**config.mk**
```make
export PLATFORM = asap7
export DESIGN_NAME = imem_program_loader
export DESIGN_NICKNAME = d
export VERILOG_FILES = /design/src/rtl/imem_program_loader.sv
export SDC_FILE = /design/constraint.sdc
export NUM_CORES = 1
export LEC_CHECK = 0
export ABC_AREA = 1
export BUFFER_PORTS_ARGS = -buffer_cell BUFx4_ASAP7_75t_R
export CAP_MARGIN = 20
export CORE_MARGIN = 1
export CORE_UTILIZATION = 24
export CORNER = WC
export DETAILED_ROUTE_END_ITERATION = 12
export PLACE_DENSITY = 0.51
export SLEW_MARGIN = 20
export SYNTH_ARGS = -nofsm -noshare
export SYNTH_HDL_FRONTEND = slang
export SYNTH_SLANG_ARGS = --single-unit
```
**constraint.sdc**
```tcl
# times in ps, capacitances in fF
create_clock -name CLOCK -period 550 [get_ports CLOCK]
set_input_delay 27.5 -clock CLOCK [delete_from_list [all_inputs] [get_ports CLOCK]]
set_output_delay 27.5 -clock CLOCK [all_outputs]
set_load 2 [all_outputs]
```
**src/rtl/imem_program_loader.sv**
```systemverilog
`timescale 1ns/1ps
// Streams a counted, checksummed byte image into the split low/high instruction-memory files,
// holding the CPU for the duration of the load.
module imem_program_loader #(
  parameter int unsigned MAX_WORDS = 32
) (
  input  logic                          CLOCK,
  input  logic                          RESET_N,
  input  logic                          LOAD_START,
  input  logic [7:0]                    BYTE_IN,
  input  logic                          BYTE_VALID,
  output logic                          BYTE_READY,
  output logic [15:0]                   IMEM_DATA,
  output logic [$clog2(MAX_WORDS)-2:0]  WRITE_SELECT,
  output logic                          WRITE_ENABLE_LOW,
  output logic                          WRITE_ENABLE_HIGH,
  output logic                          CPU_HOLD,
  output logic                          LOAD_DONE,
  output logic                          LOAD_ERROR,
  output logic [$clog2(MAX_WORDS):0]    WORDS_WRITTEN
);

  localparam int unsigned AW = $clog2(MAX_WORDS);
  localparam int unsigned CW = AW + 1;
  localparam logic [7:0] MaxCount = 8'(MAX_WORDS);

  typedef enum logic [2:0] {
    StIdle, StCount, StHi, StLo, StWrite, StChk, StDone, StErr
  } state_e;

  state_e        state_q;
  logic [CW-1:0] addr_q;
  logic [CW-1:0] num_words_q;
  logic [7:0]    sum_q;
  logic [7:0]    data_hi_q;
  logic          xfer;
  logic [CW-1:0] addr_inc;

  assign xfer     = BYTE_VALID && BYTE_READY;
  assign addr_inc = addr_q + CW'(1);

  always_ff @(posedge CLOCK or negedge RESET_N) begin
    if (!RESET_N) begin
      state_q           <= StIdle;
      addr_q            <= '0;
      num_words_q       <= '0;
      sum_q             <= '0;
      data_hi_q         <= '0;
      BYTE_READY        <= 1'b0;
      IMEM_DATA         <= '0;
      WRITE_SELECT      <= '0;
      WRITE_ENABLE_LOW  <= 1'b0;
      WRITE_ENABLE_HIGH <= 1'b0;
      CPU_HOLD          <= 1'b0;
      LOAD_DONE         <= 1'b0;
      LOAD_ERROR        <= 1'b0;
      WORDS_WRITTEN     <= '0;
    end else begin
      unique case (state_q)
        StIdle: begin
          if (LOAD_START) begin
            LOAD_DONE     <= 1'b0;
            LOAD_ERROR    <= 1'b0;
            WORDS_WRITTEN <= '0;
            addr_q        <= '0;
            sum_q         <= '0;
            CPU_HOLD      <= 1'b1;
            BYTE_READY    <= 1'b1;
            state_q       <= StCount;
          end
        end
        StCount: begin
          if (xfer) begin
            if (BYTE_IN > MaxCount) begin
              BYTE_READY <= 1'b0;
              state_q    <= StErr;
            end else begin
              // A zero count byte stands for a full image.
              num_words_q <= (BYTE_IN == 8'd0) ? CW'(MAX_WORDS) : CW'(BYTE_IN);
              sum_q       <= BYTE_IN;
              state_q     <= StHi;
            end
          end
        end
        StHi: begin
          if (xfer) begin
            data_hi_q <= BYTE_IN;
            sum_q     <= sum_q + BYTE_IN;
            state_q   <= StLo;
          end
        end
        StLo: begin
          if (xfer) begin
            IMEM_DATA         <= {data_hi_q, BYTE_IN};
            WRITE_SELECT      <= addr_q[AW-2:0];
            WRITE_ENABLE_LOW  <= ~addr_q[AW-1];
            WRITE_ENABLE_HIGH <= addr_q[AW-1];
            sum_q             <= sum_q + BYTE_IN;
            BYTE_READY        <= 1'b0;
            state_q           <= StWrite;
          end
        end
        StWrite: begin
          WRITE_ENABLE_LOW  <= 1'b0;
          WRITE_ENABLE_HIGH <= 1'b0;
          addr_q            <= addr_inc;
          WORDS_WRITTEN     <= WORDS_WRITTEN + CW'(1);
          BYTE_READY        <= 1'b1;
          state_q           <= (addr_inc == num_words_q) ? StChk : StHi;
        end
        StChk: begin
          if (xfer) begin
            BYTE_READY <= 1'b0;
            state_q    <= (BYTE_IN == sum_q) ? StDone : StErr;
          end
        end
        StDone: begin
          LOAD_DONE <= 1'b1;
          CPU_HOLD  <= 1'b0;
          state_q   <= StIdle;
        end
        StErr: begin
          LOAD_ERROR <= 1'b1;
          CPU_HOLD   <= 1'b0;
          state_q    <= StIdle;
        end
        default: state_q <= StIdle;
      endcase
    end
  end

endmodule
```
**asap7_excerpts/config.mk**
```make
# Excerpt of asap7/config.mk
# The design's config.mk overrides what is set with ?=.
export DONT_USE_CELLS          = *x1p*_ASAP7* *xp*_ASAP7*
export DONT_USE_CELLS          += SDF* ICG*
export MIN_ROUTING_LAYER       ?= M2
export MIN_CLK_ROUTING_LAYER   ?= M4
export MAX_ROUTING_LAYER       ?= M7
```
**asap7_excerpts/tech.lef**
```lef
# Excerpt of asap7/lef/asap7_tech_1x_201209.lef
LAYER M2
  TYPE ROUTING ;
  DIRECTION HORIZONTAL ;
  WIDTH 0.018 ;
  PITCH 0.045 0.036 ;
END M2
LAYER M3
  TYPE ROUTING ;
  DIRECTION VERTICAL ;
  PITCH 0.036 ;
  WIDTH 0.018 ;
END M3
LAYER M4
  TYPE ROUTING ;
  DIRECTION HORIZONTAL ;
  PITCH 0.048 ;
  WIDTH 0.024 ;
END M4
LAYER M5
  TYPE ROUTING ;
  DIRECTION VERTICAL ;
  PITCH 0.048 ;
  WIDTH 0.024 ;
END M5
LAYER M6
  TYPE ROUTING ;
  DIRECTION HORIZONTAL ;
  PITCH 0.064 ;
  WIDTH 0.032 ;
END M6
LAYER M7
  TYPE ROUTING ;
  DIRECTION VERTICAL ;
  PITCH 0.064 ;
  WIDTH 0.032 ;
  TYPE ROUTING ;
  DIRECTION VERTICAL ;
END M7
# Excerpt of asap7/lef/asap7sc7p5t_28_R_1x_220121a.lef
SITE asap7sc7p5t
  CLASS CORE ;
  SIZE 0.054 BY 0.270 ;
END asap7sc7p5t
```
**asap7_excerpts/setRC.tcl**
```tcl
# Excerpt of asap7/setRC.tcl
# Resistance in kohm and capacitance in fF, per um of wire. Final timing uses extracted values instead.
set_layer_rc -layer M2 -resistance 4.62311E-02 -capacitance 1.84542E-01
set_layer_rc -layer M3 -resistance 3.63251E-02 -capacitance 1.53955E-01
set_layer_rc -layer M4 -resistance 2.03083E-02 -capacitance 1.89434E-01
set_layer_rc -layer M5 -resistance 1.93005E-02 -capacitance 1.71593E-01
set_layer_rc -layer M6 -resistance 1.18619E-02 -capacitance 1.76146E-01
set_layer_rc -layer M7 -resistance 1.25311E-02 -capacitance 1.47030E-01
set_wire_rc -signal -resistance 3.23151E-02 -capacitance 1.73323E-01
set_wire_rc -clock -resistance 5.13971E-02 -capacitance 1.44549E-01
```
**asap7_excerpts/cells.lib**
```liberty
/* Excerpt of the cell library that the flow read, with its values unchanged. Cells: for some kinds
   of gate, the type with the most total area after synthesis of the first run. It also covers part
   of the worst setup path after layout of the first run. Delay tables are given for some arcs of
   that path, cut to the rows and columns near its slews and loads. Of an arc's conditions, only
   those that set its delay on the path are kept. All files have the units and conditions of the
   first. Other cells, attributes and tables are omitted. */
/* asap7/lib/NLDM/asap7sc7p5t_AO_RVT_SS_nldm_211120.lib.gz */
library (asap7sc7p5t_AO_RVT_SS_nldm_211120) {
  delay_model : table_lookup;
  capacitive_load_unit (1,ff);
  leakage_power_unit : "1pW";
  time_unit : "1ps";
  voltage_unit : "1V";
  nom_temperature : 100;
  nom_voltage : 0.63;
  operating_conditions (PVT_0P63V_100C) {
    process : 1;
    temperature : 100;
    voltage : 0.63;
  }
  lu_table_template (delay_template_7x7_x1) {
    variable_1 : input_net_transition;
    variable_2 : total_output_net_capacitance;
  }
  cell (AOI21x1_ASAP7_75t_R) {
    area : 0.11664;
    pin (Y) {
      direction : output;
      function : "(!A1 * !B) + (!A2 * !B)";
      timing () {
        related_pin : "B";
        timing_sense : negative_unate;
        timing_type : combinational;
        when : "(A1 * !A2)";
        cell_rise (delay_template_7x7_x1) {
          index_1 ("40, 80");
          index_2 ("0.36, 0.72");
          values ( \
            "21.4104, 24.5949", \
            "26.7855, 31.1011" \
          );
        }
      }
    }
    pin (A1) {
      direction : input;
      capacitance : 1.02945;
      rise_capacitance : 1.02081;
      fall_capacitance : 1.02945;
    }
    pin (A2) {
      direction : input;
      capacitance : 0.885352;
      rise_capacitance : 0.885352;
      fall_capacitance : 0.883103;
    }
    pin (B) {
      direction : input;
      capacitance : 1.06635;
      rise_capacitance : 1.06635;
      fall_capacitance : 1.06424;
    }
  }
}
/* asap7/lib/NLDM/asap7sc7p5t_INVBUF_RVT_SS_nldm_220122.lib.gz */
library (asap7sc7p5t_INVBUF_RVT_SS_nldm_211120) {
  cell (INVx1_ASAP7_75t_R) {
    area : 0.04374;
    leakage_power () {
      value : 707.158;
    }
    pin (Y) {
      direction : output;
      function : "!A";
    }
    pin (A) {
      direction : input;
      capacitance : 0.578766;
      rise_capacitance : 0.578766;
      fall_capacitance : 0.578112;
    }
  }
}
/* asap7/lib/NLDM/asap7sc7p5t_OA_RVT_SS_nldm_211120.lib.gz */
library (asap7sc7p5t_OA_RVT_SS_nldm_211120) {
  lu_table_template (delay_template_7x7_x1) {
    variable_1 : input_net_transition;
    variable_2 : total_output_net_capacitance;
  }
  cell (OA211x2_ASAP7_75t_R) {
    area : 0.11664;
    pin (Y) {
      direction : output;
      function : "(A1 * B * C) + (A2 * B * C)";
      timing () {
        related_pin : "B";
        timing_sense : positive_unate;
        timing_type : combinational;
        when : "(A1 * !A2 * C)";
        cell_fall (delay_template_7x7_x1) {
          index_1 ("20, 40, 80");
          index_2 ("2.88, 5.76, 11.52");
          values ( \
            "63.7964, 73.8898, 90.4312", \
            "70.8505, 80.9167, 97.4909", \
            "86.0383, 96.0934, 112.694" \
          );
        }
      }
    }
    pin (A1) {
      direction : input;
      capacitance : 0.452518;
      rise_capacitance : 0.450054;
      fall_capacitance : 0.452518;
    }
    pin (A2) {
      direction : input;
      capacitance : 0.481403;
      rise_capacitance : 0.481403;
      fall_capacitance : 0.480953;
    }
    pin (B) {
      direction : input;
      capacitance : 0.364942;
      rise_capacitance : 0.364942;
      fall_capacitance : 0.359935;
    }
    pin (C) {
      direction : input;
      capacitance : 0.375156;
      rise_capacitance : 0.375156;
      fall_capacitance : 0.368269;
    }
  }
  cell (OAI21x1_ASAP7_75t_R) {
    area : 0.11664;
    pin (Y) {
      direction : output;
      function : "(!A1 * !A2) + (!B)";
      timing () {
        related_pin : "B";
        timing_sense : negative_unate;
        timing_type : combinational;
        when : "(!A1 * A2)";
        cell_rise (delay_template_7x7_x1) {
          index_1 ("40, 80");
          index_2 ("5.76, 11.52, 23.04");
          values ( \
            "37.7898, 56.5249, 93.3597", \
            "51.2348, 71.7405, 108.416" \
          );
        }
      }
    }
    pin (A1) {
      direction : input;
      capacitance : 1.02824;
      rise_capacitance : 1.02824;
      fall_capacitance : 1.01848;
    }
    pin (A2) {
      direction : input;
      capacitance : 0.874367;
      rise_capacitance : 0.874367;
      fall_capacitance : 0.872499;
    }
    pin (B) {
      direction : input;
      capacitance : 1.16756;
      rise_capacitance : 1.16664;
      fall_capacitance : 1.16756;
    }
  }
}
/* asap7/lib/NLDM/asap7sc7p5t_SEQ_RVT_SS_nldm_220123.lib */
library (asap7sc7p5t_SEQ_RVT_SS_nldm_220123) {
  lu_table_template (delay_template_7x7) {
    variable_1 : input_net_transition;
    variable_2 : total_output_net_capacitance;
  }
  cell (DFFASRHQNx1_ASAP7_75t_R) {
    area : 0.37908;
    leakage_power () {
      value : 4004.39;
    }
    pin (QN) {
      direction : output;
      function : "IQN";
      timing () {
        related_pin : "CLK";
        timing_sense : non_unate;
        timing_type : rising_edge;
        cell_rise (delay_template_7x7) {
          index_1 ("10, 20, 40");
          index_2 ("2.88, 5.76, 11.52, 23.04");
          values ( \
            "98.8772, 121.191, 159.987, 234.236", \
            "102.605, 124.919, 163.711, 237.961", \
            "109.524, 131.846, 170.7, 245.036" \
          );
        }
      }
    }
    pin (CLK) {
      direction : input;
      capacitance : 0.433982;
      rise_capacitance : 0.433982;
      fall_capacitance : 0.433396;
    }
    pin (D) {
      direction : input;
      capacitance : 0.527811;
      rise_capacitance : 0.527811;
      fall_capacitance : 0.521693;
    }
    pin (RESETN) {
      direction : input;
      capacitance : 0.704025;
      rise_capacitance : 0.704025;
      fall_capacitance : 0.701066;
    }
    pin (SETN) {
      direction : input;
      capacitance : 1.02641;
      rise_capacitance : 1.02641;
      fall_capacitance : 1.0259;
    }
    ff (IQN,IQNN) {
      clear : "!SETN";
      clocked_on : "CLK";
      next_state : "!D";
      preset : "!RESETN";
    }
  }
}
/* asap7/lib/NLDM/asap7sc7p5t_SIMPLE_RVT_SS_nldm_211120.lib.gz */
library (asap7sc7p5t_SIMPLE_RVT_SS_nldm_211120) {
  lu_table_template (delay_template_7x7_x1) {
    variable_1 : input_net_transition;
    variable_2 : total_output_net_capacitance;
  }
  cell (NAND2x2_ASAP7_75t_R) {
    area : 0.1458;
    pin (Y) {
      direction : output;
      function : "(!A) + (!B)";
      timing () {
        related_pin : "B";
        timing_sense : negative_unate;
        timing_type : combinational;
        cell_fall (delay_template_7x7_x1) {
          index_1 ("40, 80, 160");
          index_2 ("2.88, 5.76");
          values ( \
            "22.8616, 30.7435", \
            "29.7979, 40.5806", \
            "38.2814, 53.3869" \
          );
        }
      }
    }
    pin (A) {
      direction : input;
      capacitance : 1.79122;
      rise_capacitance : 1.79122;
      fall_capacitance : 1.73033;
    }
    pin (B) {
      direction : input;
      capacitance : 1.91095;
      rise_capacitance : 1.91095;
      fall_capacitance : 1.90864;
    }
  }
  cell (NOR2x1_ASAP7_75t_R) {
    area : 0.08748;
    leakage_power () {
      value : 1352.53;
    }
    pin (Y) {
      direction : output;
      function : "(!A * !B)";
      timing () {
        related_pin : "B";
        timing_sense : negative_unate;
        timing_type : combinational;
        cell_fall (delay_template_7x7_x1) {
          index_1 ("160, 320");
          index_2 ("0.72, 1.44, 2.88");
          values ( \
            "38.4387, 48.4326, 64.1508", \
            "53.7454, 67.3051, 89.0294" \
          );
        }
      }
    }
    pin (A) {
      direction : input;
      capacitance : 0.940205;
      rise_capacitance : 0.913092;
      fall_capacitance : 0.940205;
    }
    pin (B) {
      direction : input;
      capacitance : 0.955654;
      rise_capacitance : 0.955654;
      fall_capacitance : 0.953931;
    }
  }
  cell (OR3x1_ASAP7_75t_R) {
    area : 0.08748;
    pin (Y) {
      direction : output;
      function : "(A) + (B) + (C)";
      timing () {
        related_pin : "A";
        timing_sense : positive_unate;
        timing_type : combinational;
        cell_fall (delay_template_7x7_x1) {
          index_1 ("40, 80");
          index_2 ("2.88, 5.76");
          values ( \
            "63.2867, 78.7947", \
            "73.3708, 89.0467" \
          );
        }
      }
    }
    pin (A) {
      direction : input;
      capacitance : 0.549179;
      rise_capacitance : 0.549179;
      fall_capacitance : 0.548439;
    }
    pin (B) {
      direction : input;
      capacitance : 0.510903;
      rise_capacitance : 0.504309;
      fall_capacitance : 0.510903;
    }
    pin (C) {
      direction : input;
      capacitance : 0.511424;
      rise_capacitance : 0.50249;
      fall_capacitance : 0.511424;
    }
  }
}
```
The excerpt's cells in the synthesized netlist of the first run
{ "synth_cell_usage": {"columns": ["cell_type", "n", "total_area_um2"], "rows": [
  ["DFFASRHQNx1", 63, 23.882],
  ["INVx1", 86, 3.762],
  ["NOR2x1", 43, 3.762],
  ["OAI21x1", 25, 2.916],
  ["AOI21x1", 24, 2.799],
  ["OR3x1", 5, 0.437],
  ["OA211x2", 2, 0.233],
  ["NAND2x2", 1, 0.146],
  ["types not in the excerpt (21)", 177, 17.423],
  ["total", 426, 55.360]
]} }

Cell delays on the worst setup path of the routed design of the first run
Extracted parasitics: loads include the wires, and delays are computed at the effective capacitance, not at the whole load.
{ "layout_path_start": {"path_kind": "flip-flop to flip-flop", "launch_clk_at_ps": 91.6} }
{ "layout_arcs": {"columns": ["cell_type", "arc", "edge_in_out", "input_wire_delay_ps", "in_slew_ps", "load_fF", "cell_delay_ps", "out_arrival_ps"], "rows": [
  ["DFFASRHQNx1", "CLK->QN", "rise->rise", 0.0, 32.6, 7.23, 139.0, 230.6],
  ["NAND2x2", "B->Y", "rise->fall", 0.6, 124.4, 5.04, 44.2, 275.4],
  ["OR3x1", "A->Y", "fall->fall", 0.3, 54.8, 3.21, 68.7, 344.4],
  ["OA211x2", "B->Y", "fall->fall", 0.2, 44.8, 7.27, 86.6, 431.2],
  ["OAI21x1", "B->Y", "fall->rise", 0.5, 55.4, 10.86, 59.6, 491.3],
  ["NOR2x1", "B->Y", "rise->fall", 1.1, 170.0, 1.11, 44.9, 537.3],
  ["AOI21x1", "B->Y", "fall->rise", 0.1, 46.3, 0.63, 24.8, 562.1]
]} }
{ "layout_path_end": {"arrival_ps": 562.2, "required_time_ps": 609.7, "setup_slack_ps": 47.5} }

==> results_dict.tcl, run 1 <==
set metrics [dict create \
    status "finished, final reports clean" \
    gp_congestion 0.578 \
    worstSetupPathType "reg -> reg" \
    hold_viol 0 \
    setup_tns_ps 0 \
    first_iter_violations 87 \
    worstReg2RegStart "state_q[1]" \
    crit_required_ps 610 \
    grt_pass1_wl_um 1830 \
    first_pass_iters 3 \
    cts_root_buf "BUFx4" \
    netlist.area_leader.share 0.431 \
    io_buffers 43 \
    ys_seq_area_frac 0.431 \
    setup_viol 0 \
    track_usage 0.0488 \
    power.internal_w 0.000360 \
    hold_start "BYTE_IN[3]" \
    cts_setup_buffers 0 \
    async_flop_share 1.00 \
    max_slew_margin 0.460 \
    ys.flop_type "DFFASRHQNx1" \
    synthTopCellsByCount "INVx1, DFFASRHQNx1, NOR2x1" \
    multi_input_area_um2 25.5 \
    power_frac_clock 0.131 \
    startpoint "state_q[1]" \
    cts_tree "built" \
    arrival_ps 562 \
    fin_crit_sh 0.914 \
    place_hpwl_um 864 \
    tightest_slew_ps 173 \
    ys_ff_latch 63 \
    wl_per_cell_um 1.77 \
    die_h_um 17.2 \
    syn-cell-area_um2 55.4 \
    clock.fmax_ghz 1.99 \
    cts_resized 0 \
    rsz0062_at_grt "false" \
    core_area_um2 225 \
    power_w 0.000622 \
    numCtsBuffers 9 \
    nFillCells 1029 \
    cts.path.max_buffers 2 \
    yosys_warnings 1 \
    die_area_um2 295 \
    design_area_um2 67.1 \
    antenna_cells 0 \
    synth_area_leaders "DFFASRHQNx1, INVx1, NOR2x1" \
    sw_frac_of_total 0.420 \
    synth.avg_cell_area_um2 0.130 \
    hold_buffers 9 \
    vias_per_cell 5.97 \
    endpoint_kind "flop" \
    drc 0 \
    yosys.area.top_type "DFFASRHQNx1" \
    drive_gt1_frac 0.213 \
    io_pins 44 \
    synth_cell_type_count 29 \
    ctsHtreeMaxLevel 3 \
    grt_max_degree 64 \
    placed_cell_area_um2 64.0 \
    pwr_density_cell_nw_per_um2 9270 \
    detail_route.wirelength_um 1150 \
    grt_pass1_vias 3567 \
    syn-instance-count 426 \
    fp.dieW_um 17.2 \
    cp_max_fo 10 \
    clock-sinks 63 \
    comb_power_share 0.541 \
    row_count 55 \
    drv_slew 0 \
    initial_core_util 0.247 \
    fin_skew_ps 6.16 \
    num-nets-final 549 \
    p_seq_frac 0.328 \
    yosysMostFrequentCell "INVx1" \
    clk_pin_slew_worst_paths_ps 36 \
    clk_latency_ps 93 \
    regArea_um2 23.9 \
    vias 3885 \
    power.leakage_nw 639 \
    syn2layout_area_growth_pct 21.2 \
    hold_path.class "in -> reg" \
    cp-start-kind "flop" \
    grt_overflow 0 \
    period_minus_slack_ps 503 \
    drtAntennaViolNets 0 \
    p_sw_w 0.000261 \
    ir_drop_uv 2300 \
    cap_violations 0 \
]
flip-flops by register name, indices dropped and copies added, names as in the netlist:
name               cells
IMEM_DATA             16
data_hi_q              8
sum_q                  8
WORDS_WRITTEN          6
addr_q                 6
num_words_q            6
WRITE_SELECT           4
state_q                3
BYTE_READY             1
CPU_HOLD               1
LOAD_DONE              1
LOAD_ERROR             1
WRITE_ENABLE_HIGH      1
WRITE_ENABLE_LOW       1
worst max-delay path, stage by stage, from the launching register on:
cell and delay (ps):
DFFASRHQNx1 139, NAND2x2 44, OR3x1 69, OA211x2 87, OAI21x1 60, NOR2x1 45, AOI21x1 25
path summary, 6_finish.rpt:
kind                            depth (start not counted)          endpoint  slack [ps]
worst max-delay path                                    6          sum_q[2]          47
worst min-delay path                                    3      data_hi_q[3]           7
worst max register to register                          6          sum_q[2]          47
worst min register to register                          1  WORDS_WRITTEN[5]          82
max in group asynchronous                               5        state_q[2]         450
min in group asynchronous                               4   WRITE_SELECT[2]          10
logic make-up (layout without fill, tap and decap cells):
| family | count (synthesis) | in the layout | share of synthesized area |
|---|---|---|---|
| AO/OA/AOI/OAI | 107 | 107 | 0.207 |
| AND/OR/NAND/NOR | 130 | 130 | 0.216 |
| adder cells (fa/ha/maj) | 2 | 2 | 0.00606 |
| XOR/XNOR | 11 | 11 | 0.0319 |
| other | 1 | 63 | 0.000790 |
| flip-flops | 63 | 63 | 0.431 |
| buffers and inverters | 112 | 165 | 0.107 |
power groups by stage:
stage | Clock, W | Sequential, W | Combinational, W
floorplan | 0 | 0.000196 | 0.000281
global placement | 0 | 0.000206 | 0.000335
detailed placement | 0 | 0.000207 | 0.000336
CTS | 0.0000841 | 0.000204 | 0.000338
global route | 0.0000878 | 0.000207 | 0.000357
finish | 0.0000817 | 0.000204 | 0.000336
layer usage:
layer	GRT usage	vias to the layer above	wire [um]
M7	0	-	0
M6	0	0	0
M5	0.0142	0	26
M4	0.0198	30	95
M3	0.0880	211	525
M2	0.118	2150	503
M1	-	1494	-
placed cells by master, fill, tap and decap left out, types with 4 or more instances in the layout:
cell         instances
INVx1               86
OAI21x1             25
XOR2x2               7
AOI21x1             24
BUFx4               52
NOR2x1              43
BUFx2               15
NAND3x1              6
OR3x1                5
AND3x1              22
AND2x2              13
AO21x1              37
DFFASRHQNx1         63
XNOR2x2              4
AO32x1               8
NAND2x1             35
OA21x2               6
TIEHIx1             63
area by class of cell:
class / count / area share
flip-flops and latches: 63 / 0.356
tie cells: 63 / 0.0411
multi-input cells: 250 / 0.380
clock buffers: 11 / 0.0198
repair buffers: 60 / 0.0895
clock inverters: 5 / 0.00695
well taps: 110 / 0.0478
inverters: 89 / 0.0587
per-stage QoR:
step | instances | setup slack (ps) | hold WS [ps] | utilization
2_1_floorplan | 488 | 114 | -0.748 | -
3_3_place_gp | 622 | 61.4 | 82.0 | 0.285
3_5_place_dp | 622 | 55.0 | 83.2 | 0.285
4_1_cts | 647 | 51.9 | 4.35 | 0.296
5_1_grt | 651 | 30.8 | 0.138 | 0.299
6_report | 651 | 47.5 | 7.22 | 0.299
(Power assumes the default switching activity.)
==> run 2, diff against run 1 <==
Settings changed: PLACE_DENSITY 0.51 to unset, PLACE_DENSITY_LB_ADDON set to 0.15, SLEW_MARGIN 20 to 30.
==> results_dict.tcl, run 2 (synthesis gave the netlist of run 1 again) <==
set metrics [dict create \
    dp.cells 626 \
    io_buffers 43 \
    hold_path.class "in -> reg" \
    first_pass_iters 4 \
    status "finished, final reports clean" \
    rsz0062_at_grt "false" \
    reg_top3 "IMEM_DATA (16), data_hi_q (8), sum_q (8)" \
    grt_overflow 0 \
    cp-start-kind "flop" \
    clock-sinks 63 \
    grt_pass1_wl_um 1900 \
    antenna_cells 0 \
    regArea_um2 23.9 \
    pwr_density_cell_nw_per_um2 9190 \
    fin_crit_sh 0.927 \
    vias_per_cell 5.89 \
    setup_tns_ps 0 \
    die_h_um 17.2 \
    grt_pass1_vias 3700 \
    hold_start "BYTE_IN[7]" \
    syn2layout_area_growth_pct 21.6 \
    fin_skew_ps 5.28 \
    setup_viol 0 \
    period_minus_slack_ps 510 \
    io_pins 44 \
    tightest_slew_ps 183 \
    slowest_stage "DFFASRHQNx1" \
    final_cells 655 \
    num-nets-final 553 \
    reg2reg_to "sum_q[0]" \
    endpoint_kind "flop" \
    top_register "IMEM_DATA" \
    clock.fmax_ghz 1.96 \
    core_area_um2 225 \
    power.leakage_nw 641 \
    ir_drop_uv 1970 \
    slowest_delay_ps 139 \
    cts_setup_buffers 0 \
    drc 0 \
    multi_input_area_um2 25.5 \
    cts.path.max_buffers 2 \
    design_area_um2 67.3 \
    drv_slew 0 \
    grt_max_degree 29 \
    largest_register_ffs 16 \
    die_area_um2 295 \
    numCtsBuffers 9 \
    gp_congestion 0.527 \
    hold_depth 3 \
    worstSetupPathType "reg -> reg" \
    worstReg2RegStart "state_q[1]" \
    placed_cell_area_um2 64.7 \
    crit_required_ps 609 \
    fp.dieW_um 17.2 \
    regToRegSetupSlack_ps 40 \
    vias 3859 \
    row_count 55 \
    cp_max_fo 10 \
    ctsHtreeMaxLevel 3 \
    grt.m3_usage 0.0980 \
    first_iter_violations 74 \
    grtUsagem2 0.121 \
    rr_worst_depth 6 \
    initial_core_util 0.247 \
    nFillCells 1121 \
    cap_violations 0 \
    detail_route.wirelength_um 1200 \
    drive_gt1_frac 0.218 \
    cts_root_buf "BUFx4" \
    place_hpwl_um 911 \
    final_common_cell "INVx1" \
    min_to "data_hi_q[7]" \
    clk_pin_slew_worst_paths_ps 37 \
    mostFrequentLayoutCells "INVx1, DFFASRHQNx1, TIEHIx1" \
    grt.busiest_layer "M2" \
    clk_latency_ps 92 \
    path_cells "NAND2x2, OR3x1, OA211x2, OAI21x1, NOR2x1, AOI21x1" \
    drtAntennaViolNets 0 \
    arrival_ps 568 \
    max_slew_margin 0.427 \
    grt_use_m4 0.0147 \
    wl_per_cell_um 1.83 \
    hold_viol 0 \
    track_usage 0.0511 \
    cts_tree "built" \
]
## run 2: cell types whose count changed in the layout (fill, tap and decap cells not counted)
| cell | change |
|---|---|
| INVx4 | -2 |
| BUFx10 | -1 |
| BUFx12f | -1 |
| BUFx16f | +1 |
| INVx3 | +2 |
| INVx5 | +2 |
| BUFx2 | +4 |
| INVx6 | -1 |
## run 2: report_power, final
group,internal (W),total [W],leakage (nW),switching [W]
Clock,0.0000335,0.0000774,27.6,0.0000438
Sequential,0.000169,0.000202,141,0.0000337
Combinational,0.000154,0.000339,473,0.000184
## run 2: through the flow
step,hold slack [ps],util,worst slack [ps],total power (W)
after global routing,1.05,0.300,23.9,0.000649
after detailed placement,47.9,0.288,44.5,0.000546
after CTS,2.63,0.299,40.9,0.000626
final,8.53,0.300,40.2,0.000619
after floorplan,-0.748,-,114,0.000477
after global placement,82.1,0.286,56.1,0.000545
## run 2: worst max-delay path, delay by kind of cell (launching register included)
family / cells / cell delay (ps)
AO/OA/AOI/OAI: 3 / 171
AND/OR/NAND/NOR: 3 / 163
flip-flops: 1 / 139
## run 2: worst max path at each step
stage / from / end / slack, ps / cells past startpoint
after global routing: state_q[1] / sum_q[2] / 24 / 6
after floorplan: state_q[1] / sum_q[0] / 114 / 8
after global placement: state_q[1] / sum_q[2] / 56 / 6
after CTS: state_q[1] / sum_q[2] / 41 / 6
final: state_q[1] / sum_q[0] / 40 / 6
after detailed placement: state_q[1] / sum_q[2] / 45 / 6
## run 2: per-layer routing
| layer | wire length (um) | part of all wire |
|---|---|---|
| M2 | 527 | 0.44 |
| M3 | 567 | 0.47 |
| M4 | 66 | 0.055 |
| M5 | 35 | 0.029 |
| M6 | 0 | 0 |
| M7 | 0 | 0 |
## run 2: timing repair
item	CTS	global route
endpoints found under the hold margin	55	1
gates resized for setup	0	0
hold buffers	12	1
## run 2: layout make-up
| cell class | count | share of cell area |
|---|---|---|
| multi-input combinational | 250 | 0.379 |
| timing repair buffer | 64 | 0.0944 |
| inverter | 89 | 0.0585 |
| sequential | 63 | 0.355 |
| tie | 63 | 0.0409 |
| tap | 110 | 0.0476 |
| clock buffer | 10 | 0.0167 |
| clock inverter | 6 | 0.00780 |
==> run 3, diff against run 2 <==
Settings changed: REMOVE_ABC_BUFFERS set to 1.
==> results_dict.tcl, run 3 (synthesis gave the netlist of run 1 again) <==
set metrics [dict create \
    grt_max_degree 44 \
    fin_skew_ps 6.32 \
    wl_per_cell_um 1.85 \
    fp.dieW_um 17.2 \
    clk_latency_ps 92 \
    setup_viol 0 \
    mostFrequentLayoutCells "INVx1, DFFASRHQNx1, TIEHIx1" \
    first_iter_violations 73 \
    arrival_ps 565 \
    cts_setup_buffers 0 \
    fin_crit_sh 0.918 \
    gp_congestion 0.518 \
    hold_depth 3 \
    power_w 0.000623 \
    num-nets-final 551 \
    reg_top3 "IMEM_DATA (16), data_hi_q (8), sum_q (8)" \
    cts_tree "built" \
    worstSetupPathType "reg -> reg" \
    drive_gt1_frac 0.214 \
    io_buffers 43 \
    first_pass_iters 3 \
    drc 0 \
    detail_route.wirelength_um 1210 \
    cp-start-kind "flop" \
    drtAntennaViolNets 0 \
    period_minus_slack_ps 505 \
    grt_pass1_vias 3593 \
    largest_register_ffs 16 \
    nFillCells 1101 \
    power_frac_clock 0.131 \
    rr_worst_depth 6 \
    row_count 55 \
    pwr_density_cell_nw_per_um2 9330 \
    ctsHtreeMaxLevel 3 \
    syn2layout_area_growth_pct 20.7 \
    antenna_cells 0 \
    initial_core_util 0.247 \
    cts_resized 0 \
    min_to "data_hi_q[2]" \
    grt_overflow 0 \
    ir_drop_uv 1780 \
    reg2reg_to "sum_q[0]" \
    grt_use_m4 0.0139 \
    holdWs_ps 7.39 \
    clock.fmax_ghz 1.98 \
    vias 3830 \
    dpl_worst_slack_ps 47.1 \
    cts.path.max_buffers 2 \
    crit_required_ps 610 \
    worstReg2RegStart "state_q[1]" \
    power.internal_w 0.000364 \
    tightest_slew_ps 180 \
    sw_frac_of_total 0.414 \
    vias_per_cell 5.87 \
    cp_max_fo 10 \
    place_hpwl_um 886 \
    numCtsBuffers 9 \
    hold_buffers 11 \
    regToRegSetupSlack_ps 45 \
    endpoint_kind "flop" \
    cts_root_buf "BUFx4" \
    grt.busiest_layer "M2" \
    rsz0062_at_grt "false" \
    grt.m3_usage 0.0987 \
    grtUsagem2 0.119 \
    status "finished, final reports clean" \
    core_area_um2 225 \
    io_pins 44 \
    die_area_um2 295 \
    worst_slack_ps 44.9 \
    hold_viol 0 \
    die_h_um 17.2 \
    power.leakage_nw 631 \
    grt_pass1_wl_um 1890 \
    final_common_cell "INVx1" \
    comb_power_share 0.544 \
    track_usage 0.0511 \
    clock-sinks 63 \
    p_seq_frac 0.326 \
    setup_tns_ps 0 \
    p_sw_w 0.000258 \
    hold_path.class "in -> reg" \
    hold_start "BYTE_IN[2]" \
    cap_violations 0 \
    top_register "IMEM_DATA" \
    drv_slew 0 \
    clk_pin_slew_worst_paths_ps 34 \
    max_slew_margin 0.437 \
]
## run 3: area by class of cell
| type | count | area (um2) | area share |
|---|---|---|---|
| clock buffers | 13 | 1.57 | 0.0236 |
| clock inverters | 2 | 0.146 | 0.00218 |
| inverters | 89 | 3.94 | 0.0589 |
| multi-input cells | 250 | 25.5 | 0.382 |
| flip-flops and latches | 63 | 23.9 | 0.357 |
| well taps | 110 | 3.21 | 0.0480 |
| tie cells | 63 | 2.76 | 0.0412 |
| repair buffers | 62 | 5.77 | 0.0864 |
## run 3: power groups by stage
stage / registers, W / clock network (W) / logic [W]
global route: 0.000206 / 0.0000875 / 0.000359
floorplan: 0.000204 / 0 / 0.000255
CTS: 0.000203 / 0.0000838 / 0.000343
finish: 0.000203 / 0.0000816 / 0.000339
detailed placement: 0.000206 / 0 / 0.000340
global placement: 0.000206 / 0 / 0.000340
## run 3: worst max-delay path, cell delays in order, from the launching register on
cell         delay, ps
DFFASRHQNx1        139
NAND2x2             44
OR3x1               69
OA211x2             87
OAI21x1             59
NOR2x1              48
AOI21x1             25
## run 3: worst max-delay path by stage
stage               startpoint             to  slack (ps)  cells after the start
finish              state_q[1]       sum_q[0]          45                      6
global route        state_q[1]       sum_q[0]          22                      6
CTS                 state_q[1]       sum_q[0]          45                      6
detailed placement  state_q[1]       sum_q[0]          47                      6
global placement    state_q[1]       sum_q[0]          58                      6
floorplan           state_q[1]  IMEM_DATA[10]          65                      6
## run 3: metal layers
layer  up-vias  routed length (um)
M2        2163                 527
M6           0                   0
M5           0                  39
M3         129                 585
M4          41                  55
M1        1497                   -
M7           -                   0
## run 3: per-stage QoR
step | util | instance area (um2) | instances
after global placement | 0.286 | 64.3 | 626
final | 0.298 | 66.8 | 652
after detailed placement | 0.286 | 64.3 | 626
after CTS | 0.298 | 66.8 | 652
after global routing | 0.298 | 66.8 | 652
after floorplan | - | 56.1 | 465
